`src/rtl/input_conditioner.sv`:
```
// Two-channel A0/A1 input conditioner: 2-FF synchronizer plus independent
// debounce counter per channel, with change pulses and a combined settled flag.
module input_conditioner #(
  parameter int DEBOUNCE_CYCLES = 500000,
  parameter int CNT_W = (DEBOUNCE_CYCLES > 1) ? $clog2(DEBOUNCE_CYCLES) : 1
) (
  input  logic clk,
  input  logic rst_n,
  input  logic a0_raw,
  input  logic a1_raw,
  output logic a0_o,
  output logic a1_o,
  output logic a0_changed,
  output logic a1_changed,
  output logic settled
);

  localparam logic [CNT_W-1:0] CNT_MAX = CNT_W'(DEBOUNCE_CYCLES - 1);

  logic [1:0]       raw;
  logic [1:0]       s1;
  logic [1:0]       s2;
  logic [1:0]       out;
  logic [1:0]       changed;
  logic [CNT_W-1:0] cnt [2];

  assign raw = {a1_raw, a0_raw};

  always_ff @(posedge clk or negedge rst_n) begin
    if (!rst_n) begin
      s1      <= '0;
      s2      <= '0;
      out     <= '0;
      changed <= '0;
      for (int unsigned i = 0; i < 2; i++) cnt[i] <= '0;
    end else begin
      s1 <= raw;
      s2 <= s1;
      for (int unsigned i = 0; i < 2; i++) begin
        // A return to the current output level discards any partial count.
        if (s2[i] == out[i]) begin
          cnt[i]     <= '0;
          changed[i] <= 1'b0;
        end else if (cnt[i] == CNT_MAX) begin
          out[i]     <= s2[i];
          cnt[i]     <= '0;
          changed[i] <= 1'b1;
        end else begin
          cnt[i]     <= cnt[i] + CNT_W'(1);
          changed[i] <= 1'b0;
        end
      end
    end
  end

  assign a0_o       = out[0];
  assign a1_o       = out[1];
  assign a0_changed = changed[0];
  assign a1_changed = changed[1];
  assign settled    = (s2[0] == out[0]) && (s2[1] == out[1]);

endmodule

```
`config.mk`:
```
export PLATFORM = ihp-sg13g2
export DESIGN_NAME = input_conditioner
export DESIGN_NICKNAME = d
export VERILOG_FILES = /design/src/rtl/input_conditioner.sv
export SDC_FILE = /design/constraint.sdc
export NUM_CORES = 1
export LEC_CHECK = 0
export BUFFER_PORTS_ARGS = -buffer_cell sg13g2_buf_2
export CAP_MARGIN = 10
export CORE_AREA = 25 25 153 156
export CTS_CLUSTER_DIAMETER = 100
export DETAILED_ROUTE_END_ITERATION = 16
export DIE_AREA = 0 0 178 181
export HOLD_SLACK_MARGIN = 0.12
export PLACE_DENSITY = 0.48
export REMOVE_ABC_BUFFERS = 1
export SLEW_MARGIN = 10
export SYNTH_ARGS = -nofsm -noshare
export SYNTH_HDL_FRONTEND = slang
export SYNTH_SLANG_ARGS = --single-unit
export TNS_END_PERCENT = 50
```
`constraint.sdc`:
```
create_clock -name clk -period 3.2 [get_ports clk]
set_input_delay 0.64 -clock clk [delete_from_list [all_inputs] [get_ports clk]]
set_output_delay 0.64 -clock clk [all_outputs]
set_load 0.02 [all_outputs]
```
Yosys cells after proc, flatten, opt, wreduce, memory -nomap -nowiden
Index checks and enable logic that the tools add are counted.
Cells by class
  order comparisons: 0
  multiply operators: 0
  bitwise gates (word level): 2
  reductions and logical operators: 3
  add/sub/neg operators: 2
  mux-type cells: 8
  equality and inequality tests: 4
  div/mod/pow operators: 0
  shifts and indexed selects: 0
Operators by type and width (number)
  19-bit 2-to-1 mux: 4
  19-bit by 1-bit adder with 19-bit output (second input constant): 2
  19-bit equality test (second input constant): 2
  1-bit 2-to-1 mux: 4
  2-bit AND reduction: 2
  1-bit equality test: 2
  1-bit inverter: 2
  1-bit logical AND: 1
Storage, ports and cells
  bits in writable memories: 0
  output and inout bits: 5
  bits of input ports: 4
  memories: 0
  latch bits: 0
  ROM bits: 0
  word-level logic and storage cells: 26
  bits in registers: 46

Depth between registers and ports, before layout
Gate-level depths: netlist of run 1.
  depth in word-level cells: 3
  gate-level depth with buffers: 5
  mapped depth without buffers: 4

Worst setup path before layout of run 1
No wires, ideal clock.
  path type: register -> output
  from: reg out[0]
  to: out settled
  path buffers: 1
  cell stages (with the launch flop): 4
  required time: 2.560 ns
  arrival: 0.713 ns
  path slack: 1.847 ns
  cell sequence: dfrbpq_1 xnor2_1 buf_1 and2_1
On the way
  longest elaborated chain between the ends: 2
Ends and longest elaborated chain
  start, declared: line 23  | logic [1:0] out;
  start signal, assigned by index: line 45  | out[i] <= s2[i];
  1-bit equality test: line 60  | assign settled = (s2[0] == out[0]) && (s2[1] == out[1]);
  1-bit logical AND: line 60
  end, declared: line 15  | output logic settled
Every way passes these cells.

Final worst setup path of run 1
Same ends and word-level chain as after synthesis.

==> flow_metrics.env, run 1 <==
export IMPL_nWellTaps=0
export IMPL_drc=0
export IMPL_io_pins=9
export IMPL_wl_metal2_um=3000
export IMPL_avgViaCountPerCell=6.23
export IMPL_worst_setup_path_end_kind="output pin"
export IMPL_postSynthAreaPerCell_um2=18.8
export IMPL_grt_pass1_wl_um=9680
export IMPL_wl_metal4_um=27
export IMPL_skew_ps=4.99
export IMPL_critPathLaunchType="flop"
export IMPL_place_congestion=0.470
export IMPL_status="complete, no violations"
export IMPL_antenna_left=0
export IMPL_die_area_um2=32200
export IMPL_floorplan_initialDensity=0.246
export IMPL_synth_cells=214
export IMPL_drt_iter0_drc=53
export IMPL_grt_pass1_vias=1651
export IMPL_die_x_um=178
export IMPL_worstMarginPinSlew_ps=370
export IMPL_placed_area_um2=4140
export IMPL_ys_seq_elements=46
export IMPL_clock_root_buffer="buf_4"
export IMPL_slew_viol_final=0
export IMPL_drt_pass1_iterations=4
export IMPL_place_hpwl_um=4150
export IMPL_p_leak_nw=761
export IMPL_design_core_area_um2=16300
export IMPL_required_ps=2560
export IMPL_timing_fmax_mhz=627
export IMPL_fin_area_um2=4290
export IMPL_crit_slowest_cell="xnor2_1"
export IMPL_diodes=0
export IMPL_critPathMaxFanout=8
export IMPL_clock_sinks=46
export IMPL_vias=1496
export IMPL_routed_wl_um=5730
export IMPL_yosys_warnings=1
export IMPL_cts_setup_buffers=0
export IMPL_insertion_delay_ps=230
export IMPL_syn_area_um2=4020
export IMPL_finalSetupViolations=0
export IMPL_tritoncts="done"
export IMPL_synth_seq_area_share=0.560
export IMPL_syn_to_final_growth_pct=6.54
export IMPL_cp_cell_sequence="xnor2_1 > and2_1 > buf_2"
export IMPL_path_class="reg -> out"
export IMPL_cts_hold_buf=0
export IMPL_die_h_um=181
export IMPL_period_share=0.499
export IMPL_finalHoldViolCount=0
export IMPL_slew_headroom=0.853
export IMPL_r2r_slack_ps=1820
export IMPL_critPathMaxStageDelay_ps=260
export IMPL_arrival_ps=960
export IMPL_layout_common_cells="46 x dfrbpq_1, 31 x nor2_1, 25 x xnor2_1"
export IMPL_drv_fanout=0
export IMPL_overflow=0
export IMPL_htreeDepth=3
export IMPL_num_rows=34
export IMPL_numCtsBuffers=9
export IMPL_final_common_cell="dfrbpq_1"
export IMPL_numPortBuffers=8
export IMPL_synth_cell_types=23
export IMPL_powerDensity_nw_per_um2=242
export IMPL_min_period_ps=1600
export IMPL_drive_gt1_frac=0.100
export IMPL_drv_cap=0
export IMPL_wire_per_inst_um=23.9
export IMPL_wl_metal3_um=2700
export IMPL_nNetsFinal=244
export IMPL_antenna_found_initial=0
export IMPL_hp_class="reg -> reg"
export IMPL_cts_buffer_depth=2
export IMPL_nFillCells=1120
export IMPL_grt_start_max_net_pins=9
export IMPL_rsz0062_at_grt="false"
export IMPL_peakVddDrop_mv=1.35
export IMPL_clk_pin_slew_ps=40
export IMPL_cts_resized=0
export IMPL_grt_use_total=0.0262
export IMPL_setup_tns_ps=0
[per-layer routing]
metal | GRT usage | part of all wire | vias to the layer above
Metal2 | 0.0636 | 0.52 | 668
Metal3 | 0.0431 | 0.47 | 7
Metal5 | 0 | 0 | -
Metal1 | - | - | 821
Metal4 | 0 | 0.0047 | 0
[registers in the layout (all words and copies together) (netlist names)]
signal   count
cnt         38
s1           2
out          2
changed      2
s2           2
[cell families (layout without fill, tap and decap cells)]
| family | after synthesis | count (layout) | synth area share |
|---|---|---|---|
| AO/OA/AOI/OAI | 2 | 2 | 0.00451 |
| XOR/XNOR | 32 | 32 | 0.115 |
| buffers and inverters | 20 | 46 | 0.0311 |
| flip-flops | 46 | 46 | 0.560 |
| multiplexers | 8 | 8 | 0.0361 |
| AND/OR/NAND/NOR | 106 | 106 | 0.253 |
[cell type report]
| cell class | instances | area, um^2 | share of cell area |
|---|---|---|---|
| Sequential cell | 46 | 2250 | 0.526 |
| Multi-Input combinational cell | 148 | 1640 | 0.384 |
| Timing Repair Buffer | 23 | 181 | 0.0423 |
| Clock buffer | 9 | 131 | 0.0305 |
| Inverter | 12 | 65.3 | 0.0152 |
| Clock inverter | 2 | 10.9 | 0.00254 |
[final timing paths]
| kind | start | endpoint | cells after the start |
|---|---|---|---|
| setup / recovery | out[0] | settled | 3 |
| hold / removal | s1[0] | s2[0] | 0 |
| setup reg to reg | cnt[5] | cnt[17] | 4 |
| hold reg to reg | s1[0] | s2[0] | 0 |
| max in group asynchronous | rst_n | cnt[0] | 4 |
| min in group asynchronous | rst_n | cnt[24] | 1 |
[critical path: cells and delay by family (launching register included)]
| family | cells | cell delay [ps] |
|---|---|---|
| flip-flops | 1 | 210 |
| XOR/XNOR | 1 | 260 |
| buffers and inverters | 1 | 100 |
| AND/OR/NAND/NOR | 1 | 160 |
[where the power goes]
| group | internal (mW) | switching, mW | total (mW) |
|---|---|---|---|
| combinational | 0.00715 | 0.0150 | 0.0221 |
| clock | 0.105 | 0.123 | 0.229 |
| sequential | 0.782 | 0.00518 | 0.788 |
[per-stage QoR]
| stage | setup slack (ps) | util | total power [mW] | hold slack (ps) | cells |
|---|---|---|---|---|---|
| after detailed placement | 1550 | 0.253 | 0.821 | 184 | 229 |
| after CTS | 1530 | 0.262 | 1.05 | 198 | 240 |
| after global routing | 1460 | 0.262 | 1.08 | 202 | 240 |
| final | 1600 | 0.262 | 1.04 | 198 | 240 |
| after global placement | 1570 | 0.253 | 0.821 | 186 | 229 |
| after floorplan | 1610 | - | 0.806 | 184 | 206 |
[synthesized netlist by cell type (all sizes together)]
| cell | n | area (um^2) |
|---|---|---|
| a21oi | 2 | 18.1 |
| nor2b | 4 | 36.3 |
| and3 | 2 | 25.4 |
| nor3 | 17 | 161 |
| nand2 | 9 | 68.9 |
| mux2 | 8 | 145 |
| xor2 | 7 | 102 |
| inv | 12 | 65.3 |
| nand3 | 11 | 99.8 |
| buf | 8 | 59.9 |
| and2 | 3 | 27.2 |
| or4 | 1 | 14.5 |
| nor2 | 31 | 225 |
| xnor2 | 25 | 363 |
| nand4 | 10 | 109 |
| nor4 | 16 | 218 |
| dfrbpq | 46 | 2250 |
| and4 | 2 | 30.8 |
Note: power is estimated with default switching activity, not from simulation.
==> inputs of run 2 (changes only) <==
clock period = 1.7 ns   (was 3.2 ns; I/O delays follow)
==> run 2 against run 1 <==
  * Cell count is 0.83% higher
  * Sequential share of layout area fell by 0.20 points
  * Routed wire length increased by 0.45%
  * Critical endpoint is now cnt[37]
==> flow_metrics.env, run 2 (synthesis gave the netlist of run 1 again) <==
export IMPL_min_period_ps=1340
export IMPL_arrival_ps=1430
export IMPL_numPortBuffers=8
export IMPL_antenna_left=0
export IMPL_grt_use_total=0.0270
export IMPL_nFillCells=1135
export IMPL_finalSetupViolations=0
export IMPL_design_core_area_um2=16300
export IMPL_regMostFlops="cnt"
export IMPL_final_common_cell="dfrbpq_1"
export IMPL_htreeDepth=3
export IMPL_timing_fmax_mhz=747
export IMPL_routed_wl_um=5760
export IMPL_peakVddDrop_mv=2.60
export IMPL_critPathMaxFanout=8
export IMPL_fin_area_um2=4300
export IMPL_vias=1510
export IMPL_drt_pass1_iterations=4
export IMPL_tritoncts="done"
export IMPL_nWellTaps=0
export IMPL_die_h_um=181
export IMPL_drv_cap=0
export IMPL_grt_pass1_vias=1679
export IMPL_powerDensity_nw_per_um2=456
export IMPL_layout_common_cells="46 x dfrbpq_1, 31 x nor2_1, 25 x xnor2_1"
export IMPL_p_leak_nw=758
export IMPL_wire_per_inst_um=23.8
export IMPL_syn_to_final_growth_pct=6.95
export IMPL_clk_pin_slew_ps=50
export IMPL_die_x_um=178
export IMPL_skew_ps=3.36
export IMPL_cts_buffer_depth=2
export IMPL_slew_viol_final=0
export IMPL_diodes=0
export IMPL_io_pins=9
export IMPL_place_hpwl_um=4260
export IMPL_holdWs_ps=194
export IMPL_drc=0
export IMPL_critPathLaunchType="flop"
export IMPL_largest_reg_flops=38
export IMPL_status="complete, no violations"
export IMPL_cts_hold_buf=0
export IMPL_overflow=0
export IMPL_slew_headroom=0.866
export IMPL_num_rows=34
export IMPL_cts_resized=0
export IMPL_cts_setup_buffers=0
export IMPL_drive_gt1_frac=0.103
export IMPL_grt_pass1_wl_um=9830
export IMPL_worstMarginPinSlew_ps=337
export IMPL_clock_root_buffer="buf_4"
export IMPL_multi_input_area_um2=1640
export IMPL_avgViaCountPerCell=6.24
export IMPL_nNetsFinal=246
export IMPL_worst_setup_path_end_kind="flop"
export IMPL_placed_area_um2=4160
export IMPL_floorplan_initialDensity=0.246
export IMPL_hp_class="in -> reg"
export IMPL_drt_iter0_drc=59
export IMPL_place_congestion=0.469
export IMPL_numCtsBuffers=9
export IMPL_regArea_um2=2250
export IMPL_setup_tns_ps=0
export IMPL_required_ps=1790
export IMPL_grt_start_max_net_pins=9
export IMPL_antenna_found_initial=0
export IMPL_drv_fanout=0
export IMPL_path_class="reg -> reg"
export IMPL_insertion_delay_ps=230
export IMPL_finalHoldViolCount=0
export IMPL_period_share=0.787
export IMPL_die_area_um2=32200
export IMPL_rsz0062_at_grt="false"
export IMPL_clock_sinks=46
[run 2: layout make-up]
| type | count | area share |
|---|---|---|
| Clock inverter | 2 | 0.00253 |
| Multi-Input combinational cell | 148 | 0.382 |
| Clock buffer | 9 | 0.0304 |
| Inverter | 12 | 0.0152 |
| Timing Repair Buffer | 25 | 0.0460 |
| Sequential cell | 46 | 0.524 |
[run 2: worst paths after layout]
| kind | from | to | slack [ps] | depth (start not counted) |
|---|---|---|---|---|
| setup / recovery | cnt[24] | cnt[37] | 360 | 4 |
| min in group asynchronous | rst_n | cnt[37] | 340 | 1 |
| hold / removal | a0_raw | s1[0] | 190 | 1 |
| max in group asynchronous | rst_n | cnt[20] | 900 | 3 |
| hold reg to reg | s1[0] | s2[0] | 200 | 0 |
| setup reg to reg | cnt[24] | cnt[37] | 360 | 4 |
[run 2: per-layer routing]
layer / wire length, um / global-route usage / vias to the layer above
Metal5: 0 / 0 / -
Metal2: 2890 / 0.0624 / 676
Metal1: - / - / 830
Metal4: 27 / 0 / 0
Metal3: 2840 / 0.0469 / 4
[run 2: critical path, stage by stage, from the launching register on]
cell and delay, ps:
dfrbpq_1 250, nand3_1 310, nor4_2 300, mux2_1 220, nor4_1 120
[run 2: stage by stage]
step | utilization | worst slack (ps) | instances | total power [mW]
after floorplan | - | 402 | 206 | 1.52
final | 0.263 | 362 | 242 | 1.96
after global placement | 0.254 | 377 | 231 | 1.55
after global routing | 0.263 | 243 | 242 | 2.02
after CTS | 0.263 | 340 | 242 | 1.98
after detailed placement | 0.254 | 349 | 231 | 1.55
[run 2: power by group]
part	total, mW	switching (mW)	internal (mW)
Sequential	1.48	0.00951	1.47
Combinational	0.0428	0.0291	0.0138
Clock	0.436	0.237	0.198
==> inputs of run 3 (changes only) <==
clock period = 1.35 ns   (was 1.7 ns; I/O delays follow)
==> run 3 against run 2 <==
  * Total power rose by 26%
  * Routed wire length rose by 0.63%
  * Design area rose by 1.9%
  * Core utilization rose by 0.51 points
  * Clock-buffer cell count did not move
  * Worst setup slack got worse by 240 ps
  * Combinational power rose by 38%
  * Global-route usage barely moved
  * Sequential cell count did not move
  * Critical endpoint is now settled
  * Highest routed layer unchanged
==> flow_metrics.env, run 3 (synthesis gave the netlist of run 1 again) <==
export IMPL_startpoint="out[0]"
export IMPL_critPathMaxFanout=8
export IMPL_die_h_um=181
export IMPL_insertion_delay_ps=230
export IMPL_arrival_ps=960
export IMPL_fin_area_um2=4390
export IMPL_hp_class="reg -> reg"
export IMPL_slew_headroom=0.878
export IMPL_antenna_left=0
export IMPL_drive_gt1_frac=0.112
export IMPL_worstMarginPinSlew_ps=306
export IMPL_die_area_um2=32200
export IMPL_p_leak_nw=759
export IMPL_largest_reg_flops=38
export IMPL_layout_common_cells="46 x dfrbpq_1, 31 x nor2_1, 25 x xnor2_1"
export IMPL_required_ps=1080
export IMPL_routed_wl_um=5790
export IMPL_vias=1512
export IMPL_num_rows=34
export IMPL_numPortBuffers=8
export IMPL_wl_metal2_um=3010
export IMPL_path_class="reg -> out"
export IMPL_setup_tns_ps=0
export IMPL_clk_pin_slew_ps=40
export IMPL_wire_per_inst_um=23.3
export IMPL_worst_setup_path_end_kind="output pin"
export IMPL_drc=0
export IMPL_powerDensity_nw_per_um2=564
export IMPL_critPathLaunchType="flop"
export IMPL_fin_total_pwr_mw=2.48
export IMPL_cts_buffer_depth=2
export IMPL_cts_setup_buffers=0
export IMPL_wl_metal3_um=2770
export IMPL_timing_hold_worst_start="s1[0]"
export IMPL_r2r_start="cnt[0]"
export IMPL_io_pins=9
export IMPL_nWellTaps=0
export IMPL_overflow=0
export IMPL_drv_cap=0
export IMPL_nNetsFinal=253
export IMPL_finalSetupViolations=0
export IMPL_floorplan_initialDensity=0.246
export IMPL_holdWs_ps=199
export IMPL_design_core_area_um2=16300
export IMPL_period_share=0.909
export IMPL_drt_iter0_drc=74
export IMPL_grt_start_max_net_pins=9
export IMPL_post_route_util=0.268
export IMPL_clock_root_buffer="buf_4"
export IMPL_diodes=0
export IMPL_r2r_slack_ps=130
export IMPL_status="complete, no violations"
export IMPL_min_period_ps=1230
export IMPL_drv_fanout=0
export IMPL_htreeDepth=3
export IMPL_grt_use_total=0.0267
export IMPL_tritoncts="done"
export IMPL_syn_to_final_growth_pct=9.02
export IMPL_antenna_found_initial=0
export IMPL_wl_metal4_um=15
export IMPL_regMostFlops="cnt"
export IMPL_place_congestion=0.474
export IMPL_grt_pass1_wl_um=9730
export IMPL_skew_ps=4.14
export IMPL_slew_viol_final=0
export IMPL_die_x_um=178
export IMPL_drt_pass1_iterations=4
export IMPL_nFillCells=1110
export IMPL_grt_pass1_vias=1610
export IMPL_rsz0062_at_grt="false"
export IMPL_finalHoldViolCount=0
export IMPL_timing_fmax_mhz=815
export IMPL_placed_area_um2=4200
export IMPL_clock_sinks=46
export IMPL_numCtsBuffers=9
export IMPL_peakVddDrop_mv=4.09
export IMPL_avgViaCountPerCell=6.07
export IMPL_final_common_cell="dfrbpq_1"
export IMPL_place_hpwl_um=4240
[run 3: changes by cell type in the layout (fill, tap and decap cells not counted), sizes merged]
| cell | previous run | this run |
|---|---|---|
| buf | 34 | 39 |
| dlygate4sd3 | 0 | 2 |
[run 3: stage by stage]
| step | setup WS [ps] | instances |
|---|---|---|
| global placement | 113 | 236 |
| detailed placement | 81.6 | 236 |
| floorplan | 51.8 | 206 |
| CTS | 60.6 | 249 |
| finish | 123 | 249 |
| global route | 10.2 | 249 |
[run 3: cell type report]
type	instances	area (um^2)	share of cell area
repair buffers	32	270	0.0616
inverters	12	65.3	0.0149
clock inverters	2	10.9	0.00248
multi-input cells	148	1650	0.377
clock buffers	9	131	0.0298
flip-flops and latches	46	2250	0.514
[run 3: per-layer routing]
metal	track usage	vias to the layer above	share of wire
Metal5	0	-	0
Metal4	0	0	0.0026
Metal3	0.0448	4	0.48
Metal2	0.0636	664	0.52
Metal1	-	844	-
[run 3: power breakdown]
part,switching (mW),total [mW],internal [mW]
combinational,0.0374,0.0590,0.0216
sequential,0.0123,1.87,1.85
clock,0.299,0.549,0.249
[run 3: timing repair]
item	CTS	global route
hold endpoints to repair	2	0
hold buffers	2	0
gates resized for setup	0	1
endpoints found under the setup margin	0	2
[run 3: path summary, 6_finish.rpt]
| kind | end | depth (start not counted) |
|---|---|---|
| worst max-delay path | settled | 3 |
| worst min-delay path | s2[0] | 0 |
| worst max register to register | cnt[14] | 5 |
| worst min register to register | s2[0] | 0 |
| max in group asynchronous | s2[1] | 3 |
| min in group asynchronous | cnt[37] | 1 |
[run 3: critical path, stage by stage, from the launching register on]
cell and delay [ps]:
dfrbpq_1 210, xnor2_1 270, and2_1 160, buf_2 100
